===== config.mk =====
export PLATFORM = asap7
export DESIGN_NAME = idex_stage
export DESIGN_NICKNAME = d
export VERILOG_FILES = /design/src/rtl/idex_stage.sv
export SDC_FILE = /design/constraint.sdc
export NUM_CORES = 1
export LEC_CHECK = 0
export BUFFER_PORTS_ARGS = -buffer_cell BUFx3_ASAP7_75t_R
export CORE_AREA = 1 1 19.3 19.5
export CORNER = BC
export CTS_BUF_LIST = BUFx8_ASAP7_75t_R
export DETAILED_ROUTE_END_ITERATION = 8
export DIE_AREA = 0 0 20.3 20.5
export SETUP_SLACK_MARGIN = 40.0
export SYNTH_ARGS = -nofsm -noshare
export SYNTH_HDL_FRONTEND = slang
export SYNTH_SLANG_ARGS = --single-unit

===== constraint.sdc =====
# times in ps, capacitances in fF
create_clock -name CLK -period 330 [get_ports CLK]
set_input_delay 16.5 -clock CLK [delete_from_list [all_inputs] [get_ports CLK]]
set_output_delay 16.5 -clock CLK [all_outputs]
set_load 1 [all_outputs]

===== src/rtl/idex_stage.sv =====
// ID/EX pipeline register with load-use, data-memory-wait and halt handling.
//
// Ports
//   CLK, nRST                : clock, async active-low reset
//   ihit, dhit               : imem / dmem completion strobes
//   exmem_memreq             : EX/MEM holds an outstanding dmem access
//   flush                    : branch/jump taken, squash decode instruction
//   *_id                     : decode-stage instruction word, operands, control
//   *_ex                     : registered EX-stage copies of the *_id inputs
//   valid_ex                 : EX holds a real instruction (0 = bubble)
//   stall_ifid               : combinational, hold PC and IF/ID this cycle
//   halted                   : registered, a halt has reached EX
//   stall_cnt                : saturating count of stall cycles while running
//
// state  | meaning
// RUN    | normal pipelined operation
// HALTED | halt reached EX; every advance loads a bubble until reset
module idex_stage #(
  parameter int CNT_W = 16
) (
  input  logic             CLK,
  input  logic             nRST,
  input  logic             ihit,
  input  logic             dhit,
  input  logic             exmem_memreq,
  input  logic             flush,
  input  logic [31:0]      imemload_id,
  input  logic [31:0]      pc4_id,
  input  logic [31:0]      imm_id,
  input  logic [31:0]      rdat1_id,
  input  logic [31:0]      rdat2_id,
  input  logic             wen_id,
  input  logic             dren_id,
  input  logic             dwen_id,
  input  logic             halt_id,
  input  logic [4:0]       wsel_id,
  input  logic [3:0]       aluop_id,
  output logic [31:0]      imemload_ex,
  output logic [31:0]      pc4_ex,
  output logic [31:0]      imm_ex,
  output logic [31:0]      rdat1_ex,
  output logic [31:0]      rdat2_ex,
  output logic             wen_ex,
  output logic             dren_ex,
  output logic             dwen_ex,
  output logic             halt_ex,
  output logic [4:0]       wsel_ex,
  output logic [3:0]       aluop_ex,
  output logic             valid_ex,
  output logic             stall_ifid,
  output logic             halted,
  output logic [CNT_W-1:0] stall_cnt
);

  typedef enum logic {RUN = 1'b0, HALTED = 1'b1} state_t;

  state_t     state;
  logic [4:0] rs_id;
  logic [4:0] rt_id;
  logic       busy;
  logic       advance;
  logic       lu_hazard;
  logic       bubble;

  assign rs_id   = imemload_id[25:21];
  assign rt_id   = imemload_id[20:16];
  assign busy    = exmem_memreq && !dhit;
  assign advance = ihit && !busy;

  // valid_ex gates the hazard so the bubble it inserts clears it on the next
  // advance and the held instruction loads without a second bubble.
  assign lu_hazard = valid_ex && dren_ex && (wsel_ex != 5'd0) &&
                     ((wsel_ex == rs_id) || (wsel_ex == rt_id));

  assign stall_ifid = busy || lu_hazard || !ihit || halted;
  assign bubble     = (state == HALTED) || flush || lu_hazard;

  always_ff @(posedge CLK or negedge nRST) begin
    if (!nRST) begin
      state       <= RUN;
      halted      <= 1'b0;
      stall_cnt   <= '0;
      imemload_ex <= '0;
      pc4_ex      <= '0;
      imm_ex      <= '0;
      rdat1_ex    <= '0;
      rdat2_ex    <= '0;
      wen_ex      <= 1'b0;
      dren_ex     <= 1'b0;
      dwen_ex     <= 1'b0;
      halt_ex     <= 1'b0;
      wsel_ex     <= '0;
      aluop_ex    <= '0;
      valid_ex    <= 1'b0;
    end else begin
      if ((state == RUN) && stall_ifid && (stall_cnt != {CNT_W{1'b1}}))
        stall_cnt <= stall_cnt + CNT_W'(1);

      if (advance) begin
        if (bubble) begin
          imemload_ex <= '0;
          pc4_ex      <= '0;
          imm_ex      <= '0;
          rdat1_ex    <= '0;
          rdat2_ex    <= '0;
          wen_ex      <= 1'b0;
          dren_ex     <= 1'b0;
          dwen_ex     <= 1'b0;
          halt_ex     <= 1'b0;
          wsel_ex     <= '0;
          aluop_ex    <= '0;
          valid_ex    <= 1'b0;
        end else begin
          imemload_ex <= imemload_id;
          pc4_ex      <= pc4_id;
          imm_ex      <= imm_id;
          rdat1_ex    <= rdat1_id;
          rdat2_ex    <= rdat2_id;
          wen_ex      <= wen_id;
          dren_ex     <= dren_id;
          dwen_ex     <= dwen_id;
          halt_ex     <= halt_id;
          wsel_ex     <= wsel_id;
          aluop_ex    <= aluop_id;
          valid_ex    <= 1'b1;
          if (halt_id) begin
            state  <= HALTED;
            halted <= 1'b1;
          end
        end
      end
    end
  end

endmodule


Word level (Yosys, flattened, before mapping)
Index checks and enable logic that the tools add are counted.

Flip-flop bits (word level): 191. Input port bits: 179. Output and inout port bits: 192. Word-level logic and storage cells: 50.

Add/subtract/negate cells: 1. Equality and inequality tests: 3. Muxes and demuxes: 12. Bitwise logic cells: 2. Reductions and logical operators: 18.

Operators with widths (number): $mux W32 (5); $add A16 B1 Y16 const B (1); $ne A16 B16 Y1 const B (1); $eq A5 B5 Y1 (2); $logic_and A1 B1 Y1 (7); $logic_or A1 B1 Y1 (6); $mux W1 (5); $mux W5 (1); $reduce_bool A5 Y1 (1); $mux W4 (1); $logic_not A1 Y1 (3); $reduce_and A3 Y1 (1); $not A1 Y1 (2).

Longest topological paths before layout
Gate-level depths: netlist of the first run.

Word-level depth: 8. Gate-level depth with buffers: 8. Depth with buffers taken out: 6.

Worst setup path before layout of the first run
OpenSTA, ideal clock, no wires.

Path kind: flip-flop to flip-flop. Start point: register stall_cnt[1]. End point: register stall_cnt[13]. Library setup time: 14.7 ps. Data arrival time: 219.1 ps. Required time: 315.3 ps. Slack: 96.3 ps. Cell stages (with the launch flop): 6. Path buffers: 0. Clock period less this slack: 233.7 ps. Cell sequence: DFFASRHQNx1 -> OR4x1 -> OR5x1 -> OR5x1 -> OR3x4 -> XNOR2x2.

Word-level cells in the longest chain between the ends: 2.

Ends and longest elaborated chain: start: declaration (RTL line 52) `output logic [CNT_W-1:0] stall_cnt`; start signal: assignment (RTL line 97) `stall_cnt <= stall_cnt + CNT_W'(1);`; branches (longest 2 deep; another with $add A16 B1 Y16).

Several ways; the timed one is not identified. A chain may end at the register's enable or synchronous reset.

Final worst setup path of the first run
Start point: register wsel_ex[3]. End point: register rdat1_ex[17].

Word-level cells in the longest chain between the ends: 5.

Ends and longest elaborated chain: start: declaration (RTL line 47) `output logic [4:0] wsel_ex,`; start signal: assignment (RTL line 123) `wsel_ex <= wsel_id;`; $eq A5 B5 Y1 / $reduce_bool A5 Y1 (equally long branches) (RTL line 73, 72); $logic_or A1 B1 Y1 / $logic_and A1 B1 Y1 (equally long branches) (RTL line 73, 72); $logic_and A1 B1 Y1 * (RTL line 72) `assign lu_hazard = valid_ex && dren_ex && (wsel_ex != 5'd0) &&`; $logic_or A1 B1 Y1 * (RTL line 76) `assign bubble = (state == HALTED) || flush || lu_hazard;`; $mux W32 * (RTL line 100) `if (bubble) begin`; end signal: assignment (RTL line 117) `rdat1_ex <= rdat1_id;`; end: declaration (RTL line 41) `output logic [31:0] rdat1_ex,`.

Every way passes the cells marked *; elsewhere a longest branch is shown, timed or not.

==> results of run 1 <==
==> power breakdown <==
part           leakage, nW  total, mW  internal [mW]  switching, mW
clock network         3.61      0.605          0.263          0.343
registers             20.3      0.820          0.753         0.0662
logic                 71.7      0.737          0.441          0.296
==> synth_stat cells <==
cell | number | area [sq um]
OR5x1 | 5 | 0.583
TIEHIx1 | 1 | 0.0437
AO22x1 | 173 | 22.7
NOR2x1 | 3 | 0.262
AND2x2 | 3 | 0.262
AO221x2 | 1 | 0.160
AO21x1 | 3 | 0.262
XNOR2x2 | 13 | 2.08
AND5x1 | 1 | 0.117
DFFASRHQNx1 | 191 | 72.4
NOR2x2 | 1 | 0.146
BUFx2 | 21 | 1.53
OAI21x1 | 5 | 0.583
OA21x2 | 3 | 0.306
OR4x1 | 8 | 0.816
INVx1 | 193 | 8.44
OR3x1 | 2 | 0.175
OR2x4 | 1 | 0.117
BUFx6f | 1 | 0.146
AO21x2 | 1 | 0.102
BUFx3 | 17 | 1.49
OR3x4 | 4 | 0.525
NAND3x2 | 1 | 0.292
NAND2x1 | 1 | 0.0875
XNOR2x1 | 7 | 1.22
==> tightest hold or removal path, cell delays in order <==
cell,delay (ps)
BUFx2,10
BUFx4,19
BUFx6f,25
==> through the flow <==
step	instance area, sq um	utilization, %	cells	total power [mW]
floorplan	123	-	850	1.10
global placement	158	47.1	1325	1.39
detailed placement	158	47.1	1325	1.39
CTS	182	54.4	1629	2.08
global route	200	59.6	1870	2.24
finish	200	59.6	1870	2.16
==> cells by family (layout without fill, tap and decap cells) <==
family	count (synthesis)	after routing
flops	191	191
simple gates	30	30
xor+xnor	20	20
buf+inv	232	1116
other cells	1	191
compound gates	186	186
==> state kept, by name, summed over array words and instances, names as in the netlist <==
name and flops:
aluop_ex 4, imemload_ex 32, halted 1, imm_ex 32, valid_ex 1, wsel_ex 5
dwen_ex 1, pc4_ex 32, rdat2_ex 32, wen_ex 1, dren_ex 1, halt_ex 1
stall_cnt 16, rdat1_ex 32
==> cells in the final DEF (no fill, tap or decap) <==
| master | instances |
|---|---|
| INVx5 | 6 |
| BUFx2 | 513 |
| NOR2x2 | 1 |
| INVx3 | 3 |
| TIEHIx1 | 191 |
| OA21x2 | 3 |
| OR2x4 | 1 |
| BUFx4 | 1 |
| AO22x1 | 173 |
| OR3x4 | 4 |
| OR4x1 | 8 |
| BUFx6f | 5 |
| NAND3x2 | 1 |
| CKINVDCx5p33 | 2 |
| OAI21x1 | 5 |
| NOR2x1 | 3 |
| BUFx8 | 17 |
| AO221x2 | 1 |
| INVx4 | 2 |
| AO21x1 | 3 |
| INVx1 | 193 |
| XNOR2x2 | 13 |
| OR5x1 | 5 |
| OR3x1 | 2 |
| INVx2 | 2 |
| AND2x2 | 3 |
| XNOR2x1 | 7 |
| BUFx3 | 371 |
| DFFASRHQNx1 | 191 |
| BUFx24 | 1 |
| NAND2x1 | 1 |
| AND5x1 | 1 |
| AO21x2 | 1 |
==> path summary, 6_finish.rpt <==
kind | from | end | slack [ps] | cells past startpoint
worst max-delay path | wsel_ex[3] | rdat1_ex[17] | 31 | 8
worst min-delay path | nRST | imemload_ex[15] | 0.4 | 3
worst max register to register | wsel_ex[3] | rdat1_ex[17] | 31 | 8
worst min register to register | stall_cnt[15] | stall_cnt[15] | 42 | 1
max in group asynchronous | nRST | rdat1_ex[28] | 252 | 3
min in group CLK | imm_id[15] | imm_ex[15] | 3 | 4
==> layout make-up <==
type / instances / share of cell area (%)
Tie cell: 191 / 4.18
Sequential cell: 191 / 36.2
Clock inverter: 15 / 0.883
Timing Repair Buffer: 891 / 35.6
Tap cell: 136 / 1.98
Clock buffer: 17 / 1.49
Inverter: 193 / 4.22
Multi-Input combinational cell: 236 / 15.4
==> layer usage <==
layer / GRT usage (%) / up-vias
M2: 19.8 / 5856
M6: 0 / 0
M4: 6.09 / 216
M1: - / 4081
M5: 3.76 / 0
M3: 16.7 / 857
M7: 0 / -
==> what timing repair did <==
| action | CTS | global route |
|---|---|---|
| setup buffers | 0 | 0 |
| gates resized for setup | 0 | 0 |
| hold buffers | 272 | 241 |
| hold endpoints to repair | 200 | 85 |
==> metrics.txt, run 1 <==
Final TNS setup=0 ps; I/O Buffers=370; Synth cell types=25; CTS root buf=BUFx8; Cell Rows=68; CTS Buf Count=17; CP cell instances=XNOR2x2, OR5x1, AO21x2, NAND3x2, NOR2x2, BUFx6f, AO22x1, BUFx2; simple logic cell fraction of the synthesized area=2.94%; Fin. Hold Viols=0; share of cells above drive strength 1=54.8%; register area share after synthesis=63.0%; Post-Place Setup Slack=about 75 ps; clock slew at reported path FFs=16 ps; initial drt markers=around 190; via density per instance=5.89; crit path kind=flop to flop; 1st-pass router iterations=4; DRC=0; Initial Utilization=34.3%; DR WL M3=1580 um; Power Density=between 10000 and 15000 nW/um^2; layout net count=1900; xor/xnor share of the synthesized area=2.88%; post-route worst setup slack=31.5 ps; maximum single-stage delay on the critical path=roughly 53 ps; status=finished clean; RSZ-0062 raised after global routing=false; Routed M4 length=549 um; clk_skew=3.38 ps; worst path arrival time=343 ps; GRT Overall Usage=under 10%; largest net degree at the start of global routing=85; Critical path buffers and inverters=2; final number of setup-violating endpoints=0; CP max-delay cell=DFFASRHQNx1; ANT cells=0; vias=between 10000 and 15000; worst skew pair latency=49 ps; Final Cycle Share=around nine tenths; CP Max Fanout=68; number of global-route vias before repair=between 9000 and 10000; Mapped Cells=between 600 and 700; ANT nets after route=0; top routing layer in use=M5; CTS Sinks=191; f_max=3.35 GHz; Critical Path RT=374 ps; CTS tree=done; Worst setup EP type=flop; Compound-Gate Fraction of Synth Area=21.0%; drt total wl=3470 um; first-pass GRT wire length=4870 um; # IOs=approximately 370; yosys warns=1; Leakage=roughly 96 nW; wire length on M2=1140 um; DP HPWL=2200 um; MaxCap Viol Count=0; Area Growth Syn to Fin=74.0%; fillers=1604; Post-Syn Area=115 sq um; Core Area=about 340 sq um; CP top delay family=simple AND/OR/NAND/NOR gates; flops & latches, synth=191; Reg area=72.4 sq um; slew margin rel.=26.2%; largest family of logic cells by synthesized area=compound AO/OA/AOI/OAI gates; Max Slew Vio Count=0; die area=416 sq um; Die Ht=20.5 um; CTS Buffer Depth=2; post-route minimum period=around 300 ps; startpoint types=flop; Multi-input gate area=30.8 sq um; area share of fa/ha/maj cells after synthesis=0%; VDD IR max=roughly 3.7 mV; grt total ovfl=0; Avg Inst Size Synth=between 0.15 and 0.2 sq um; HP Class=primary input to async pin; hold slack=0.417 ps; die span in x=20.3 um; Slew @ Worst Pin=236 ps; gpl congestion=~0.56; # H-tree levels=4; Avg WL per Cell=1.85 um
Note: power is estimated with default switching activity, not from simulation.
==> run 2: changes to the inputs <==
--- a/config.mk
+++ b/config.mk
@@ -5,12 +5,12 @@
 export SDC_FILE = /design/constraint.sdc
 export NUM_CORES = 1
 export LEC_CHECK = 0
-export BUFFER_PORTS_ARGS = -buffer_cell BUFx3_ASAP7_75t_R
 export CORE_AREA = 1 1 19.3 19.5
 export CORNER = BC
 export CTS_BUF_LIST = BUFx8_ASAP7_75t_R
 export DETAILED_ROUTE_END_ITERATION = 8
 export DIE_AREA = 0 0 20.3 20.5
+export DONT_BUFFER_PORTS = 1
 export SETUP_SLACK_MARGIN = 40.0
 export SYNTH_ARGS = -nofsm -noshare
 export SYNTH_HDL_FRONTEND = slang
==> constraint.sdc (replaced) <==
# times in ps, capacitances in fF
create_clock -name CLK -period 330 [get_ports CLK]
set_input_delay 66 -clock CLK [delete_from_list [all_inputs] [get_ports CLK]]
set_output_delay 66 -clock CLK [all_outputs]
set_load 1 [all_outputs]
==> run 2 against run 1 <==
- non-clock buffer count is 881 lower
- core utilization down 21 points
- flip-flop and latch count unchanged
- wire length down 25%
- global-route usage fell by 1.9 points
- largest cell class unchanged
- final area fell by 35%
==> metrics.txt, run 2 (same netlist as run 1, synthesis figures left out) <==
FF-to-FF End=rdat1_ex[23] (was rdat1_ex[17]); VDD IR max=3.79 mV (was 3.67 mV); CP Max Fanout=89 (was 68); R2R depth=7 (was 8); Reg area=72.4 sq um (unchanged); crit path kind=flop to flop (unchanged); drt total wl=2600 um (was 3470 um); worst skew pair latency=50 ps (was 49 ps); post-route minimum period=288 ps (was 299 ps); CTS Sinks=191 (unchanged); clock slew at reported path FFs=18 ps (was 16 ps); die area=416 sq um (unchanged); Power Density=13500 nW/um^2 (was 10800 nW/um^2); status=finished clean (unchanged); number of global-route vias before repair=6403 (was 9404); CTS root buf=BUFx8 (unchanged); via density per instance=7.12 (was 5.89); grt total ovfl=0 (unchanged); die span in x=20.3 um (unchanged); hold worst-path end=imemload_ex[31]; startpoint types=flop (unchanged); Slew @ Worst Pin=227 ps (was 236 ps); DRC=0 (unchanged); ANT cells=0 (unchanged); 1st-pass router iterations=4 (unchanged); largest net degree at the start of global routing=190 (was 85); CTS tree=done (unchanged); first-pass GRT wire length=3800 um (was 4870 um); combinational power share=18.8% (was 34.1%); final number of setup-violating endpoints=0 (unchanged); Reg power frac=46.8% (was 37.9%); # IOs=371 (unchanged); r2r setup slk=42 ps (was 31 ps); Final TNS setup=0 ps (unchanged); # H-tree levels=4 (unchanged); switching power=0.588 mW (was 0.704 mW); HP Class=primary input to flop (was primary input to async pin); slew margin rel.=28.9% (was 26.2%); Core Util, Final=38.8% (was 59.6%); Max Slew Vio Count=0 (unchanged); Sw Share=33.5% (was 32.6%); FF-to-FF Start=wsel_ex[0] (was wsel_ex[3]); HP Start=imemload_id[31]; most frequent cells in the layout=INVx1, DFFASRHQNx1, TIEHIx1, AO22x1, BUFx8 (was BUFx2, BUFx3, INVx1, DFFASRHQNx1, TIEHIx1); Leakage=44.9 nW (was 95.6 nW); Int Pwr=1.17 mW (was 1.46 mW); Clk pwr share=34.4% (was 28.0%); fillers=1472 (was 1604); Hold Path Depth=1; Avg WL per Cell=2.63 um (was 1.85 um); DP HPWL=1910 um (was 2200 um); layout net count=1019 (was 1900); ANT nets after route=0 (unchanged); Multi-input gate area=30.9 sq um (was 30.8 sq um); Worst setup EP type=flop (unchanged); Area Growth Syn to Fin=13.1% (was 74.0%); gpl congestion=0.571 (was 0.560); share of cells above drive strength 1=8.68% (was 54.8%); hold slack=13.2 ps (was 0.417 ps); Die Ht=20.5 um (unchanged); MaxCap Viol Count=0 (unchanged); GRT Overall Usage=7.41% (was 9.30%); worst path arrival time=333 ps (was 343 ps); Core Area=335 sq um (unchanged); clk_skew=4.30 ps (was 3.38 ps); Initial Utilization=34.3% (unchanged); Fin. Hold Viols=0 (unchanged); vias=7042 (was 11010); Final Cycle Share=87.4% (was 90.5%); initial drt markers=226 (was 192); commonest non-fill, non-tap cell in the layout=INVx1 (was BUFx2); CTS Buffer Depth=2 (unchanged); RSZ-0062 raised after global routing=true (was false); Critical Path RT=374 ps (about the same); I/O Buffers=0 (was 370); f_max=3.47 GHz (was 3.35 GHz); Cell Rows=68 (unchanged); CTS Buf Count=17 (unchanged)
## run 2: changes by cell type in the layout (fill, tap and decap cells not counted), sizes merged
| cell | change |
|---|---|
| CKINVDC | -2 |
| BUF | -879 |
## run 2: power by group through the flow
stage	registers [mW]	logic, mW	clock network (mW)
2_1_floorplan	0.826	0.277	0
3_3_place_gp	0.834	0.309	0
3_5_place_dp	0.836	0.309	0
4_1_cts	0.821	0.311	0.614
5_1_grt	0.827	0.351	0.636
6_report	0.821	0.330	0.602
## run 2: layer usage
layer | up-vias | global-route usage (%) | wire length (um)
M7 | - | 0 | 0
M6 | 0 | 0 | 0
M5 | 0 | 3.89 | 241
M4 | 195 | 6.29 | 528
M3 | 724 | 11.3 | 975
M2 | 3803 | 16.0 | 852
M1 | 2320 | - | -
## run 2: final cells by class
cell class	count	share of cell area (%)
clock buffer	19	2.56
sequential	191	55.7
multi-input combinational	236	23.8
inverter	193	6.50
tap	136	3.05
timing repair buffer	10	1.13
tie	191	6.43
clock inverter	13	0.819
## run 2: what timing repair did
item                                   4_1_cts  5_1_grt
endpoints found under the hold margin        3        0
hold buffers                                 1        0
gates resized for setup                      0        7
setup buffers                                0        1
setup endpoints to repair                    0       35
## run 2: worst max path at each step
stage	start	endpoint	slack, ps
final	wsel_ex[0]	rdat1_ex[23]	42
after CTS	wsel_ex[3]	stall_ifid	49
after detailed placement	imemload_id[19]	rdat1_ex[13]	60
after global routing	wsel_ex[3]	rdat1_ex[21]	38
after global placement	imemload_id[19]	rdat1_ex[20]	61
after floorplan	imemload_id[19]	stall_cnt[10]	85
## run 2: stage by stage
| stage | power [mW] | std cells | area [sq um] | worst slack, ps |
|---|---|---|---|---|
| floorplan | 1.10 | 850 | 123 | 84.8 |
| global placement | 1.14 | 953 | 125 | 61.4 |
| CTS | 1.75 | 986 | 129 | 49.4 |
| finish | 1.75 | 989 | 130 | 41.6 |
| global route | 1.81 | 989 | 130 | 38.3 |
| detailed placement | 1.15 | 953 | 125 | 60.3 |
## run 2: critical path, cell delays in order, from the launching register on
cell and delay [ps]:
DFFASRHQNx1 55, XNOR2x2 30, OR5x1 32, AO21x2 23, NAND3x2 18, NOR2x2 13, BUFx8 25, AO22x1 42
==> run 3: changes to the inputs <==
--- a/config.mk
+++ b/config.mk
@@ -12,6 +12,7 @@
 export DIE_AREA = 0 0 20.3 20.5
 export DONT_BUFFER_PORTS = 1
 export SETUP_SLACK_MARGIN = 40.0
+export SLEW_MARGIN = 30
 export SYNTH_ARGS = -nofsm -noshare
 export SYNTH_HDL_FRONTEND = slang
 export SYNTH_SLANG_ARGS = --single-unit
==> constraint.sdc (replaced) <==
# times in ps, capacitances in fF
create_clock -name CLK -period 235 [get_ports CLK]
set_input_delay 47 -clock CLK [delete_from_list [all_inputs] [get_ports CLK]]
set_output_delay 47 -clock CLK [all_outputs]
set_load 1 [all_outputs]
==> run 3 against run 2 <==
- the flow now finishes with violations (negative setup slack)
- clock power up 42%
- first-iteration DRC count down 22%
- total power up 57%
- via count up 21%
- core utilization up 8.2 points
- non-clock buffer count up 255
- register-to-register slack worse by 67 ps
- combinational power up 130%
- worst setup slack worse by 68 ps
- sequential power up 38%
- flip-flop and latch count unchanged
- critical path depth down 2
- largest power group unchanged
==> metrics.txt, run 3 (same netlist as run 1, synthesis figures left out) <==
worst skew pair latency=51 ps (was 50 ps); GRT Overall Usage=8.91% (was 7.41%); clock slew at reported path FFs=18 ps (about the same); Critical Path RT=188 ps (was 374 ps); slew margin rel.=51.9% (was 28.9%); post-route minimum period=262 ps; worst path arrival time=215 ps (was 333 ps); Sw Share=33.4% (was 33.5%); Post-Place Setup Slack=-12.2 ps (was 60.3 ps); ANT nets after route=0 (unchanged); commonest non-fill, non-tap cell in the layout=INVx1 (unchanged); 1st-pass router iterations=4 (unchanged); CP cell instances=XNOR2x2, OR5x1, AO21x2, NAND3x2, BUFx3 (was XNOR2x2, OR5x1, AO21x2, NAND3x2, NOR2x2, BUFx8, AO22x1); Worst setup EP type=output port (was flop); number of global-route vias before repair=7962 (was 6403); # H-tree levels=4 (unchanged); CTS Buffer Depth=2 (unchanged); first-pass GRT wire length=4560 um (was 3800 um); die area=416 sq um (unchanged); Reg area=72.4 sq um (unchanged); most frequent cells in the layout=INVx1, DFFASRHQNx1, TIEHIx1, BUFx2, AO22x2 (was INVx1, DFFASRHQNx1, TIEHIx1, AO22x1, BUFx8); Core Area=335 sq um (unchanged); Multi-input gate area=33.4 sq um (was 30.9 sq um); Int Pwr=1.83 mW (was 1.17 mW); Final TNS setup=-3038 ps (was 0 ps); CTS tree=done (unchanged); Die Ht=20.5 um (unchanged); post-route worst setup slack=-26.8 ps (was 41.6 ps); share of cells above drive strength 1=45.0% (was 8.68%); Initial Utilization=34.3% (unchanged); hold slack=6.50 ps (was 13.2 ps); die span in x=20.3 um (unchanged); startpoint types=flop (unchanged); Fin. Hold Viols=0 (unchanged); Slew @ Worst Pin=154 ps (was 227 ps); vias=8549 (was 7042); switching power=0.916 mW (was 0.588 mW); drt total wl=3120 um (was 2600 um); CTS Sinks=191 (unchanged); initial drt markers=177 (was 226); crit path kind=flop to output port (was flop to flop); f_max=roughly 3.8 GHz; Reg power frac=41.0% (was 46.8%); VDD IR max=5.38 mV (was 3.79 mV); Clk pwr share=31.1% (was 34.4%); combinational power share=27.9% (was 18.8%); clk_skew=4.88 ps (was 4.30 ps); via density per instance=6.87 (was 7.12); Avg WL per Cell=2.51 um (was 2.63 um); fillers=1468 (was 1472); I/O Buffers=0 (unchanged); Max Slew Vio Count=0 (unchanged); Tot Pwr=2.75 mW (was 1.75 mW); failing checks=negative setup slack; ANT cells=0 (unchanged); grt total ovfl=0 (unchanged); status=finished with violations (was finished clean); Cell Rows=68 (unchanged); Leakage=73.6 nW (was 44.9 nW); DRC=0 (unchanged); DP HPWL=2030 um (was 1910 um); final instance area=158 sq um (was 130 sq um); Final Cycle Share=111%; largest net degree at the start of global routing=174 (was 190); layout net count=1274 (was 1019); CP max-delay cell=DFFASRHQNx1 (unchanged); HP Class=primary input to flop (unchanged); maximum single-stage delay on the critical path=52 ps (was 55 ps); RSZ-0062 raised after global routing=true (unchanged); final number of setup-violating endpoints=190 (was 0); # IOs=371 (unchanged); Area Growth Syn to Fin=37.2% (was 13.1%); DP Area=128 sq um (was 125 sq um); gpl congestion=0.575 (was 0.571); CP Max Fanout=4 (was 89); MaxCap Viol Count=0 (unchanged); CTS Buf Count=17 (unchanged); Power Density=17400 nW/um^2 (was 13500 nW/um^2); CTS root buf=BUFx8 (unchanged)
[run 3: timing repair]
item                                    CTS  global route
pin swaps                                 6             1
gates cloned                             23             0
hold buffers                            175             1
setup buffers                            19             5
endpoints found under the setup margin  192           192
endpoints found under the hold margin   347            25
[run 3: power by group through the flow]
stage,Combinational (mW),Clock (mW),Sequential (mW)
after CTS,0.750,0.869,1.13
after floorplan,0.400,0,1.16
after detailed placement,0.532,0,1.15
final,0.767,0.853,1.13
after global routing,0.803,0.896,1.13
after global placement,0.530,0,1.14
[run 3: per-layer routing]
layer	up-vias	GRT usage (%)	routed length (um)
M4	210	5.68	558
M5	0	2.83	168
M1	2827	-	-
M2	4609	18.6	987
M7	-	0	0
M6	0	0	0
M3	903	17.0	1410
[run 3: final timing paths]
kind | start | endpoint | slack, ps | cells after the start
setup / recovery | wsel_ex[1] | stall_ifid | -27 | 5
hold / removal | pc4_id[14] | pc4_ex[14] | 6 | 2
setup reg to reg | wsel_ex[1] | stall_cnt[9] | -25 | 7
hold reg to reg | stall_cnt[15] | stall_cnt[15] | 43 | 1
max in group asynchronous | nRST | rdat2_ex[19] | 139 | 3
min in group asynchronous | nRST | stall_cnt[4] | 10 | 2
[run 3: layout make-up]
type,count,area share [%]
clock buffers,18,2.00
clock inverters,14,1.07
inverters,193,5.36
multi-input cells,236,21.2
flip-flops and latches,191,46.0
well taps,136,2.52
tie cells,191,5.30
repair buffers,265,16.6
[run 3: through the flow]
stage / std cells / utilization, %
3_3_place_gp: 987 / 38.3
5_1_grt: 1244 / 47.0
4_1_cts: 1236 / 46.5
3_5_place_dp: 987 / 38.3
6_report: 1244 / 47.0
2_1_floorplan: 850 / -
[run 3: worst max-delay path, delay by kind of cell, from the launching register on]
| kind | cells | cell delay [ps] |
|---|---|---|
| flops | 1 | 52 |
| buf+inv | 1 | 16 |
| simple gates | 2 | 44 |
| compound gates | 1 | 23 |
| xor+xnor | 1 | 28 |
